==> src/rtl/process_scheduler.sv <==
// process_scheduler: round-robin process table for the LabSO processor.
// Accepts the quantum counter's context-switch events, saves the interrupted
// PC, picks the next READY slot and issues a one-cycle PC load.
module process_scheduler #(
  parameter int unsigned NUM_PROCS = 4,
  parameter int unsigned PID_W     = 2,
  parameter int unsigned PC_W      = 32
) (
  input  logic             clock,
  input  logic             reset,
  input  logic             troca_contexto,
  input  logic             instrucao_io,
  input  logic             fim_processo,
  input  logic [PC_W-1:0]  pc_salvo,
  input  logic             io_done,
  input  logic [PID_W-1:0] io_done_pid,
  input  logic             create_valid,
  input  logic [PC_W-1:0]  create_pc,
  output logic [PC_W-1:0]  pc_novo,
  output logic             pc_load,
  output logic [PID_W-1:0] pid_atual,
  output logic             running,
  output logic             busy,
  output logic             ocioso,
  output logic             create_ack,
  output logic             tabela_cheia,
  output logic             evento_perdido
);

  typedef enum logic [1:0] {
    SLOT_FREE    = 2'd0,
    SLOT_READY   = 2'd1,
    SLOT_RUNNING = 2'd2,
    SLOT_BLOCKED = 2'd3
  } slot_t;

  typedef enum logic [1:0] {IDLE, SAVE, SELECT, LOAD} fsm_t;

  typedef enum logic [1:0] {EV_QUANTUM, EV_IO, EV_FIM} ev_t;

  slot_t            slot_state [NUM_PROCS];
  logic [PC_W-1:0]  slot_pc    [NUM_PROCS];

  fsm_t             state, state_nx;
  ev_t              ev_kind;
  logic [PC_W-1:0]  ev_pc;
  logic [PID_W-1:0] sel_pid;
  logic             has_run;

  logic             any_event;
  logic             take_event;
  logic             take_create;
  logic             auto_dispatch;
  logic             any_ready;
  logic             any_active;
  logic             free_found;
  logic [PID_W-1:0] free_idx;
  logic [PID_W-1:0] search_start;
  logic             found;
  logic [PID_W-1:0] found_idx;

  // Table summaries: lowest FREE slot, any READY, any READY/RUNNING.
  always_comb begin
    free_found = 1'b0;
    free_idx   = '0;
    any_ready  = 1'b0;
    any_active = 1'b0;
    for (int unsigned i = 0; i < NUM_PROCS; i++) begin
      if (!free_found && slot_state[i] == SLOT_FREE) begin
        free_found = 1'b1;
        free_idx   = PID_W'(i);
      end
      if (slot_state[i] == SLOT_READY) begin
        any_ready = 1'b1;
      end
      if (slot_state[i] == SLOT_READY || slot_state[i] == SLOT_RUNNING) begin
        any_active = 1'b1;
      end
    end
    tabela_cheia = !free_found;
    ocioso       = !any_active;
  end

  // Round-robin search: starts after the last running slot, which is checked last.
  // Until something has been dispatched there is no "last" slot, so the search
  // starts at slot 0 and the first created process runs first.
  always_comb begin
    search_start = has_run ? PID_W'(pid_atual + 1'b1) : '0;
    found        = 1'b0;
    found_idx    = '0;
    for (int unsigned i = 0; i < NUM_PROCS; i++) begin
      if (!found && slot_state[PID_W'(search_start + i)] == SLOT_READY) begin
        found     = 1'b1;
        found_idx = PID_W'(search_start + i);
      end
    end
  end

  // IDLE arbitration: events (only while running) > create > auto-dispatch.
  always_comb begin
    any_event     = troca_contexto | instrucao_io | fim_processo;
    take_event    = (state == IDLE) && running && any_event;
    take_create   = (state == IDLE) && !(running && any_event) && create_valid && free_found;
    auto_dispatch = (state == IDLE) && !running && !any_event && !create_valid && any_ready;
  end

  // FSM next state and decoded outputs.
  always_comb begin
    state_nx = state;
    pc_load  = 1'b0;
    busy     = (state != IDLE);
    unique case (state)
      IDLE: begin
        if (take_event) begin
          state_nx = SAVE;
        end else if (auto_dispatch) begin
          state_nx = SELECT;
        end
      end
      SAVE:   state_nx = SELECT;
      SELECT: state_nx = found ? LOAD : IDLE;
      LOAD: begin
        pc_load  = 1'b1;
        state_nx = IDLE;
      end
      default: state_nx = IDLE;
    endcase
  end

  // FSM state register.
  always_ff @(posedge clock or posedge reset) begin
    if (reset) begin
      state <= IDLE;
    end else begin
      state <= state_nx;
    end
  end

  // Process table; later assignments win, so SAVE overrides a same-slot io_done.
  always_ff @(posedge clock or posedge reset) begin
    if (reset) begin
      for (int unsigned i = 0; i < NUM_PROCS; i++) begin
        slot_state[i] <= SLOT_FREE;
        slot_pc[i]    <= '0;
      end
    end else begin
      if (io_done && slot_state[io_done_pid] == SLOT_BLOCKED) begin
        slot_state[io_done_pid] <= SLOT_READY;
      end
      if (take_create) begin
        slot_state[free_idx] <= SLOT_READY;
        slot_pc[free_idx]    <= create_pc;
      end
      if (state == SAVE) begin
        slot_pc[pid_atual] <= ev_pc;
        unique case (ev_kind)
          EV_FIM:  slot_state[pid_atual] <= SLOT_FREE;
          EV_IO:   slot_state[pid_atual] <= SLOT_BLOCKED;
          default: slot_state[pid_atual] <= SLOT_READY;
        endcase
      end
      if (state == LOAD) begin
        slot_state[sel_pid] <= SLOT_RUNNING;
      end
    end
  end

  // Event latch, dispatch registers and status flags.
  always_ff @(posedge clock or posedge reset) begin
    if (reset) begin
      ev_kind        <= EV_QUANTUM;
      ev_pc          <= '0;
      sel_pid        <= '0;
      pc_novo        <= '0;
      pid_atual      <= '0;
      running        <= 1'b0;
      has_run        <= 1'b0;
      create_ack     <= 1'b0;
      evento_perdido <= 1'b0;
    end else begin
      create_ack <= take_create;
      if (take_event) begin
        ev_pc <= pc_salvo;
        if (fim_processo) begin
          ev_kind <= EV_FIM;
        end else if (instrucao_io) begin
          ev_kind <= EV_IO;
        end else begin
          ev_kind <= EV_QUANTUM;
        end
      end
      if (state == SAVE) begin
        running <= 1'b0;
      end
      if (state == SELECT && found) begin
        sel_pid <= found_idx;
        pc_novo <= slot_pc[found_idx];
      end
      if (state == LOAD) begin
        pid_atual <= sel_pid;
        running   <= 1'b1;
        has_run   <= 1'b1;
      end
      if (busy && any_event) begin
        evento_perdido <= 1'b1;
      end
    end
  end

endmodule

==> config.mk <==
export PLATFORM = ihp-sg13g2
export DESIGN_NAME = process_scheduler
export DESIGN_NICKNAME = d
export VERILOG_FILES = /design/src/rtl/process_scheduler.sv
export SDC_FILE = /design/constraint.sdc
export NUM_CORES = 1
export LEC_CHECK = 0
export BUFFER_PORTS_ARGS = -buffer_cell sg13g2_buf_4
export CAP_MARGIN = 0
export CORE_MARGIN = 30
export CORE_UTILIZATION = 48
export CTS_CLUSTER_SIZE = 8
export DETAILED_ROUTE_END_ITERATION = 8
export GPL_TIMING_DRIVEN = 0
export PLACE_DENSITY = 0.68
export SLEW_MARGIN = 20
export SYNTH_ARGS = -nofsm -noshare
export SYNTH_HDL_FRONTEND = slang
export SYNTH_SLANG_ARGS = --single-unit
==> constraint.sdc <==
create_clock -name clock -period 10 [get_ports clock]
set_input_delay 3 -clock clock [delete_from_list [all_inputs] [get_ports clock]]
set_output_delay 3 -clock clock [all_outputs]
set_load 0.02 [all_outputs]
==> metrics, run 1 <==
status=finished clean; DR WL/cell=40.3 µm; CTS H-tree lvls=2; # fillers=2,182; clock skew=0.00829 ns; CTS Sinks=212; Initial Util=0.486; maximum buffer depth of the clock tree=3; Synth Register Bits=212; DR vias=8,616; VDD IR-drop max=0.00473 V; CP endpoint kind=primary output; Max-Cap Viols=0; pins over their fanout limit=0; hold crit path type=reg -> reg; Setup WS pre-CTS=5.31 ns; Routed Metal4 length=1150 µm; Worst-Skew Late Latency=0.31 ns; Routed WL=50,000 µm; ys flop type=dfrbpq_1; nets=1,314; most numerous cell in the Yosys netlist=mux2_1; fmax=226 MHz; Final HPWL DP=38,300 µm; CP Launch Type=flip-flop; synth unique cells=32; Worst Tran Pin Value=0.434 ns; crit path DAT=1.42 ns; r2r endpoint=pc_novo[4]; # diodes=0; setup bufs post-CTS=0; WS Path Type=reg -> out; Post-Syn Area per Cell=21.6 µm²; Rows=55; FF-to-FF Start=slot_state[1]; initial antenna violation count=0; FF-to-FF path depth=12; Pre-antenna DRT Iters=5; Slew headroom=0.827; Synth-to-Final Area Change=18.3%; Final WS setup=5.58 ns; # resized after CTS=0; first-pass GRT wire length=73,000 µm; Register Area=10,400 µm²; sequential-to-total area share from yosys stat=0.491; final hold vios=0; final-report setup violation count=0; hold_buf cts=0; setup slack on the worst flop-to-flop path=7.81 ns; Critical Path Source=slot_state[1]; Area contributors post-synth=dfrbpq_1, mux2_1, nand3b_1, o21ai_1, buf_8; Die Wd=270 µm; number of global-route vias before repair=9,155; Worst setup endpoint=ocioso; TNS Setup=0 ns; CTS tree=built; largest net degree at the start of global routing=9; top cell type's share of synthesized area=0.491; Detailed Route Iter0 Violations=469; final period utilization=0.442; Tmin final=4.42 ns; total global-route track usage=0.0888; Syn Inst Count=981; Clock Tree Root=buf_8; grt total ovfl=0; Metal2 WL=25,500 µm; CTS buffer count=32; DIE AREA=72,800 µm²; Die Y=270 µm; leakage=1360 nW; drc violations=0; share of cells above drive strength 1=0.178; Synth warnings=1; footprint of the multi-input gates=9260 µm²; synth cell count leaders=mux2_1, dfrbpq_1, o21ai_1; CP required=7.00 ns; PortBufs=113; mapped cell area=21,100 µm²; # Taps=0; routed wl Metal3=23,300 µm; cell accounting for the most synthesized area=dfrbpq_1; via/cell ratio=6.94; Ports=114; Antenna Nets Post-Route=0; RSZ-0062 raised after global routing=false; routability cong.=0.514; clock-pin slew on the worst setup and hold paths=0.03 ns; crit path max fanout=8; Post-Syn Nets=1,054; core region area=43,500 µm²; Power Density=141 nW/µm²; Pins Over Slew Limit=0
-- metrics by stage --
stage | instances | power (mW) | hold WS (ns) | area, µm² | utilization
floorplan | 981 | 2.43 | 0.270 | 21100 | -
global placement | 1094 | 2.78 | 0.275 | 22800 | 0.524
detailed placement | 1207 | 2.83 | 0.285 | 23600 | 0.543
CTS | 1241 | 3.53 | 0.293 | 25000 | 0.575
global route | 1241 | 3.66 | 0.311 | 25000 | 0.575
finish | 1241 | 3.53 | 0.292 | 25000 | 0.575
-- power by group --
group	internal (mW)	total [mW]	switching, mW
Clock	0.442	0.696	0.253
Sequential	1.53	1.67	0.144
Combinational	0.621	1.16	0.543
Total	2.59	3.53	0.940
-- registers in the layout, indices dropped and copies added (netlist names) --
| signal | count |
|---|---|
| slot_pc | 128 |
| ev_pc | 32 |
| pc_novo | 32 |
| slot_state | 8 |
| ev_kind | 2 |
| pid_atual | 2 |
| sel_pid | 2 |
| state | 2 |
| create_ack | 1 |
| evento_perdido | 1 |
| has_run | 1 |
| running | 1 |
-- critical path: stages, from the launching register on --
cell      delay (ns)
dfrbpq_1        0.24
nand2b_2        0.13
buf_8           0.08
nand2_1         0.09
or2_1           0.17
nor4_1          0.22
buf_4           0.17
-- cell families (layout without fill, tap and decap cells) --
family | count (synthesis) | in the layout | synth area share
muxes | 291 | 291 | 0.250
AOI/OAI and AO/OA | 152 | 152 | 0.0758
and+or+nand+nor | 220 | 220 | 0.112
DFF | 212 | 212 | 0.491
buffers and inverters | 106 | 366 | 0.0710
-- layout by cell type (no fill, tap or decap), drive strengths merged --
master and instances:
dfrbpq 212, inv 11, nor2 14, nand2 18, a21oi 34, a21o 5, a22oi 3, buf 355
or2 6, nor4 4, nand4 5, nor3 8, or3 33, mux2 291, and2 33, o21ai 73
nor2b 12, nand3b 65, and3 2, nand3 8, a221oi 37, nand2b 12
-- worst min path at each step --
stage | end | cells past startpoint | start | slack [ns]
finish | evento_perdido | 1 | evento_perdido | 0.29
floorplan | ev_kind[0] | 2 | ev_kind[0] | 0.27
global placement | evento_perdido | 1 | evento_perdido | 0.28
detailed placement | evento_perdido | 1 | evento_perdido | 0.29
CTS | evento_perdido | 1 | evento_perdido | 0.29
global route | ev_kind[0] | 2 | ev_kind[0] | 0.31
-- routing by layer --
layer	GRT usage	part of all wire
Metal4	0	0.023
Metal3	0.151	0.47
Metal5	0.000756	0.0024
Metal2	0.209	0.51
-- layout make-up --
type | instances | share of cell area
sequential | 212 | 0.415
clock buffer | 33 | 0.0555
inverter | 10 | 0.00218
multi-input combinational | 663 | 0.370
timing repair buffer | 226 | 0.0984
buffer | 96 | 0.0579
clock inverter | 1 | 0.000435
Note: power is estimated with default switching activity, not from simulation.
==> run 2: changes to the inputs <==
- clock period: 10 -> 4.13 ns (I/O delays scaled with it)
==> run 2 against run 1 <==
Compared with the run above: clock skew increased by 0.011 ns; worst hold slack improved by 0.0024 ns; global-route usage about the same; register-to-register slack got worse by 5.9 ns; first-iteration DRC count decreased by 3.8%; combinational power increased by 140%; highest routed layer unchanged.
==> metrics, run 2 (same netlist as run 1, synthesis figures left out) <==
grt total ovfl=0 (unchanged); Synth-to-Final Area Change=18.3% (about the same); # fillers=2,174 (-0.37%); CTS H-tree lvls=2 (unchanged); final hold vios=0 (unchanged); hold crit path type=reg -> reg; CTS buffer count=32 (unchanged); PortBufs=113 (unchanged); crit path max fanout=8 (unchanged); commonest non-fill, non-tap cell in the layout=mux2_1; Max-Cap Viols=0 (unchanged); final instance area=25,000 µm² (about the same); initial antenna violation count=0 (unchanged); most frequent cells in the layout=mux2_1, dfrbpq_1, buf_1; hold_buf cts=0 (unchanged); maximum buffer depth of the clock tree=3 (unchanged); Final WS setup=1.48 ns (-4.11 ns); RSZ-0062 raised after global routing=false; r2r endpoint=pc_novo[5]; DR WL/cell=40.2 µm (-0.18%); core region area=43,500 µm² (unchanged); crit path DAT=1.41 ns (about the same); Placed Instance Area=23,600 µm² (about the same); status=finished clean; DIE AREA=72,800 µm² (unchanged); FF-to-FF path depth=13 (+1); CP required=2.89 ns (-4.11 ns); # diodes=0 (unchanged); clock skew=0.0193 ns (+0.0110 ns); Tmin final=2.65 ns; Biggest register=slot_pc; Worst setup endpoint=ocioso; first-pass GRT wire length=72,600 µm (-0.49%); fmax=377 MHz; Setup WS pre-CTS=1.18 ns (-4.13 ns); CTS tree=built; share of cells above drive strength 1=0.179 (+0.000806); footprint of the multi-input gates=9260 µm² (unchanged); largest net degree at the start of global routing=9 (unchanged); # Taps=0 (unchanged); final period utilization=0.642; setup slack on the worst flop-to-flop path=1.93 ns (-5.88 ns); WS Path Type=reg -> out; Clock Tree Root=buf_8; Pre-antenna DRT Iters=4 (-1); biggest regs=slot_pc (128), ev_pc (32), pc_novo (32); leakage=1360 nW (-0.26%); Detailed Route Iter0 Violations=451 (-3.8%); Rows=55 (unchanged); DR vias=8,698 (+0.95%); total global-route track usage=0.0884 (-0.000419); Antenna Nets Post-Route=0 (unchanged); drc violations=0 (unchanged); final-report setup violation count=0 (unchanged); Initial Util=0.486 (unchanged); CTS Sinks=212 (unchanged); Final HPWL DP=38,500 µm (+0.53%); CP endpoint kind=primary output; Largest register FFs=128 (unchanged); CP Launch Type=flip-flop; Power Density=341 nW/µm² (+140%); Die Wd=270 µm (unchanged); Die Y=270 µm (unchanged); VDD IR-drop max=0.00542 V (+15%); setup bufs post-CTS=0 (unchanged); nets=1,314 (unchanged); Ports=114 (unchanged); via/cell ratio=7.01 (+0.95%); number of global-route vias before repair=9,214 (+0.64%); FF-to-FF Start=pid_atual[1]; Worst-Skew Late Latency=0.32 ns (about the same); pins over their fanout limit=0 (unchanged); Register Area=10,400 µm² (unchanged); Worst Tran Pin Value=0.402 ns (-0.0318 ns); Pins Over Slew Limit=0 (unchanged); Slew headroom=0.840 (+0.0127); # resized after CTS=0 (unchanged); Routed WL=49,900 µm (-0.18%); Critical Path Source=slot_state[1]; clock-pin slew on the worst setup and hold paths=0.03 ns (about the same); routability cong.=0.505 (-1.7%)
==> run 2: cell count changes in the layout (fill, tap and decap cells not counted) <==
cell	delta
inv_1	-1
inv_2	+1
==> run 2: where the power goes <==
group | internal (mW) | switching, mW
Clock | 1.07 | 0.603
Combinational | 1.50 | 1.31
Sequential | 3.70 | 0.351
Total | 6.27 | 2.26
==> run 2: area by class of cell <==
cell class,instances,area share
sequential,212,0.415
buffer,96,0.0579
inverter,10,0.00225
timing repair buffer,226,0.0984
multi-input combinational,663,0.370
clock inverter,1,0.000435
clock buffer,33,0.0555
==> run 2: routing by layer <==
layer,track usage,wire length [µm],vias up
Metal1,-,-,4264
Metal2,0.209,24700,4177
Metal3,0.149,23500,250
Metal4,0.00189,1670,7
Metal5,0,74,-
==> run 2: worst min path at each step <==
stage / slack (ns) / startpoint / to / cells past startpoint
finish: 0.29 / ev_kind[0] / ev_kind[0] / 2
CTS: 0.30 / ev_kind[0] / ev_kind[0] / 2
floorplan: 0.27 / ev_kind[0] / ev_kind[0] / 2
global placement: 0.28 / evento_perdido / evento_perdido / 1
global route: 0.32 / evento_perdido / evento_perdido / 1
detailed placement: 0.29 / ev_kind[0] / ev_kind[0] / 2
==> run 2: critical path: stages, from the launching register on <==
cell	delay [ns]
dfrbpq_1	0.24
nand2b_2	0.13
buf_8	0.08
nand2_1	0.09
or2_1	0.18
nor4_1	0.22
buf_4	0.17
==> run 2: metrics by stage <==
step	hold slack, ns	power [mW]	util	instances	TNS, ns
3_3_place_gp	0.277	6.68	0.524	1094	-7.46
6_report	0.294	8.53	0.575	1241	0
4_1_cts	0.300	8.53	0.575	1241	0
3_5_place_dp	0.292	6.85	0.543	1207	0
2_1_floorplan	0.270	5.85	-	981	0
5_1_grt	0.319	8.85	0.575	1241	0
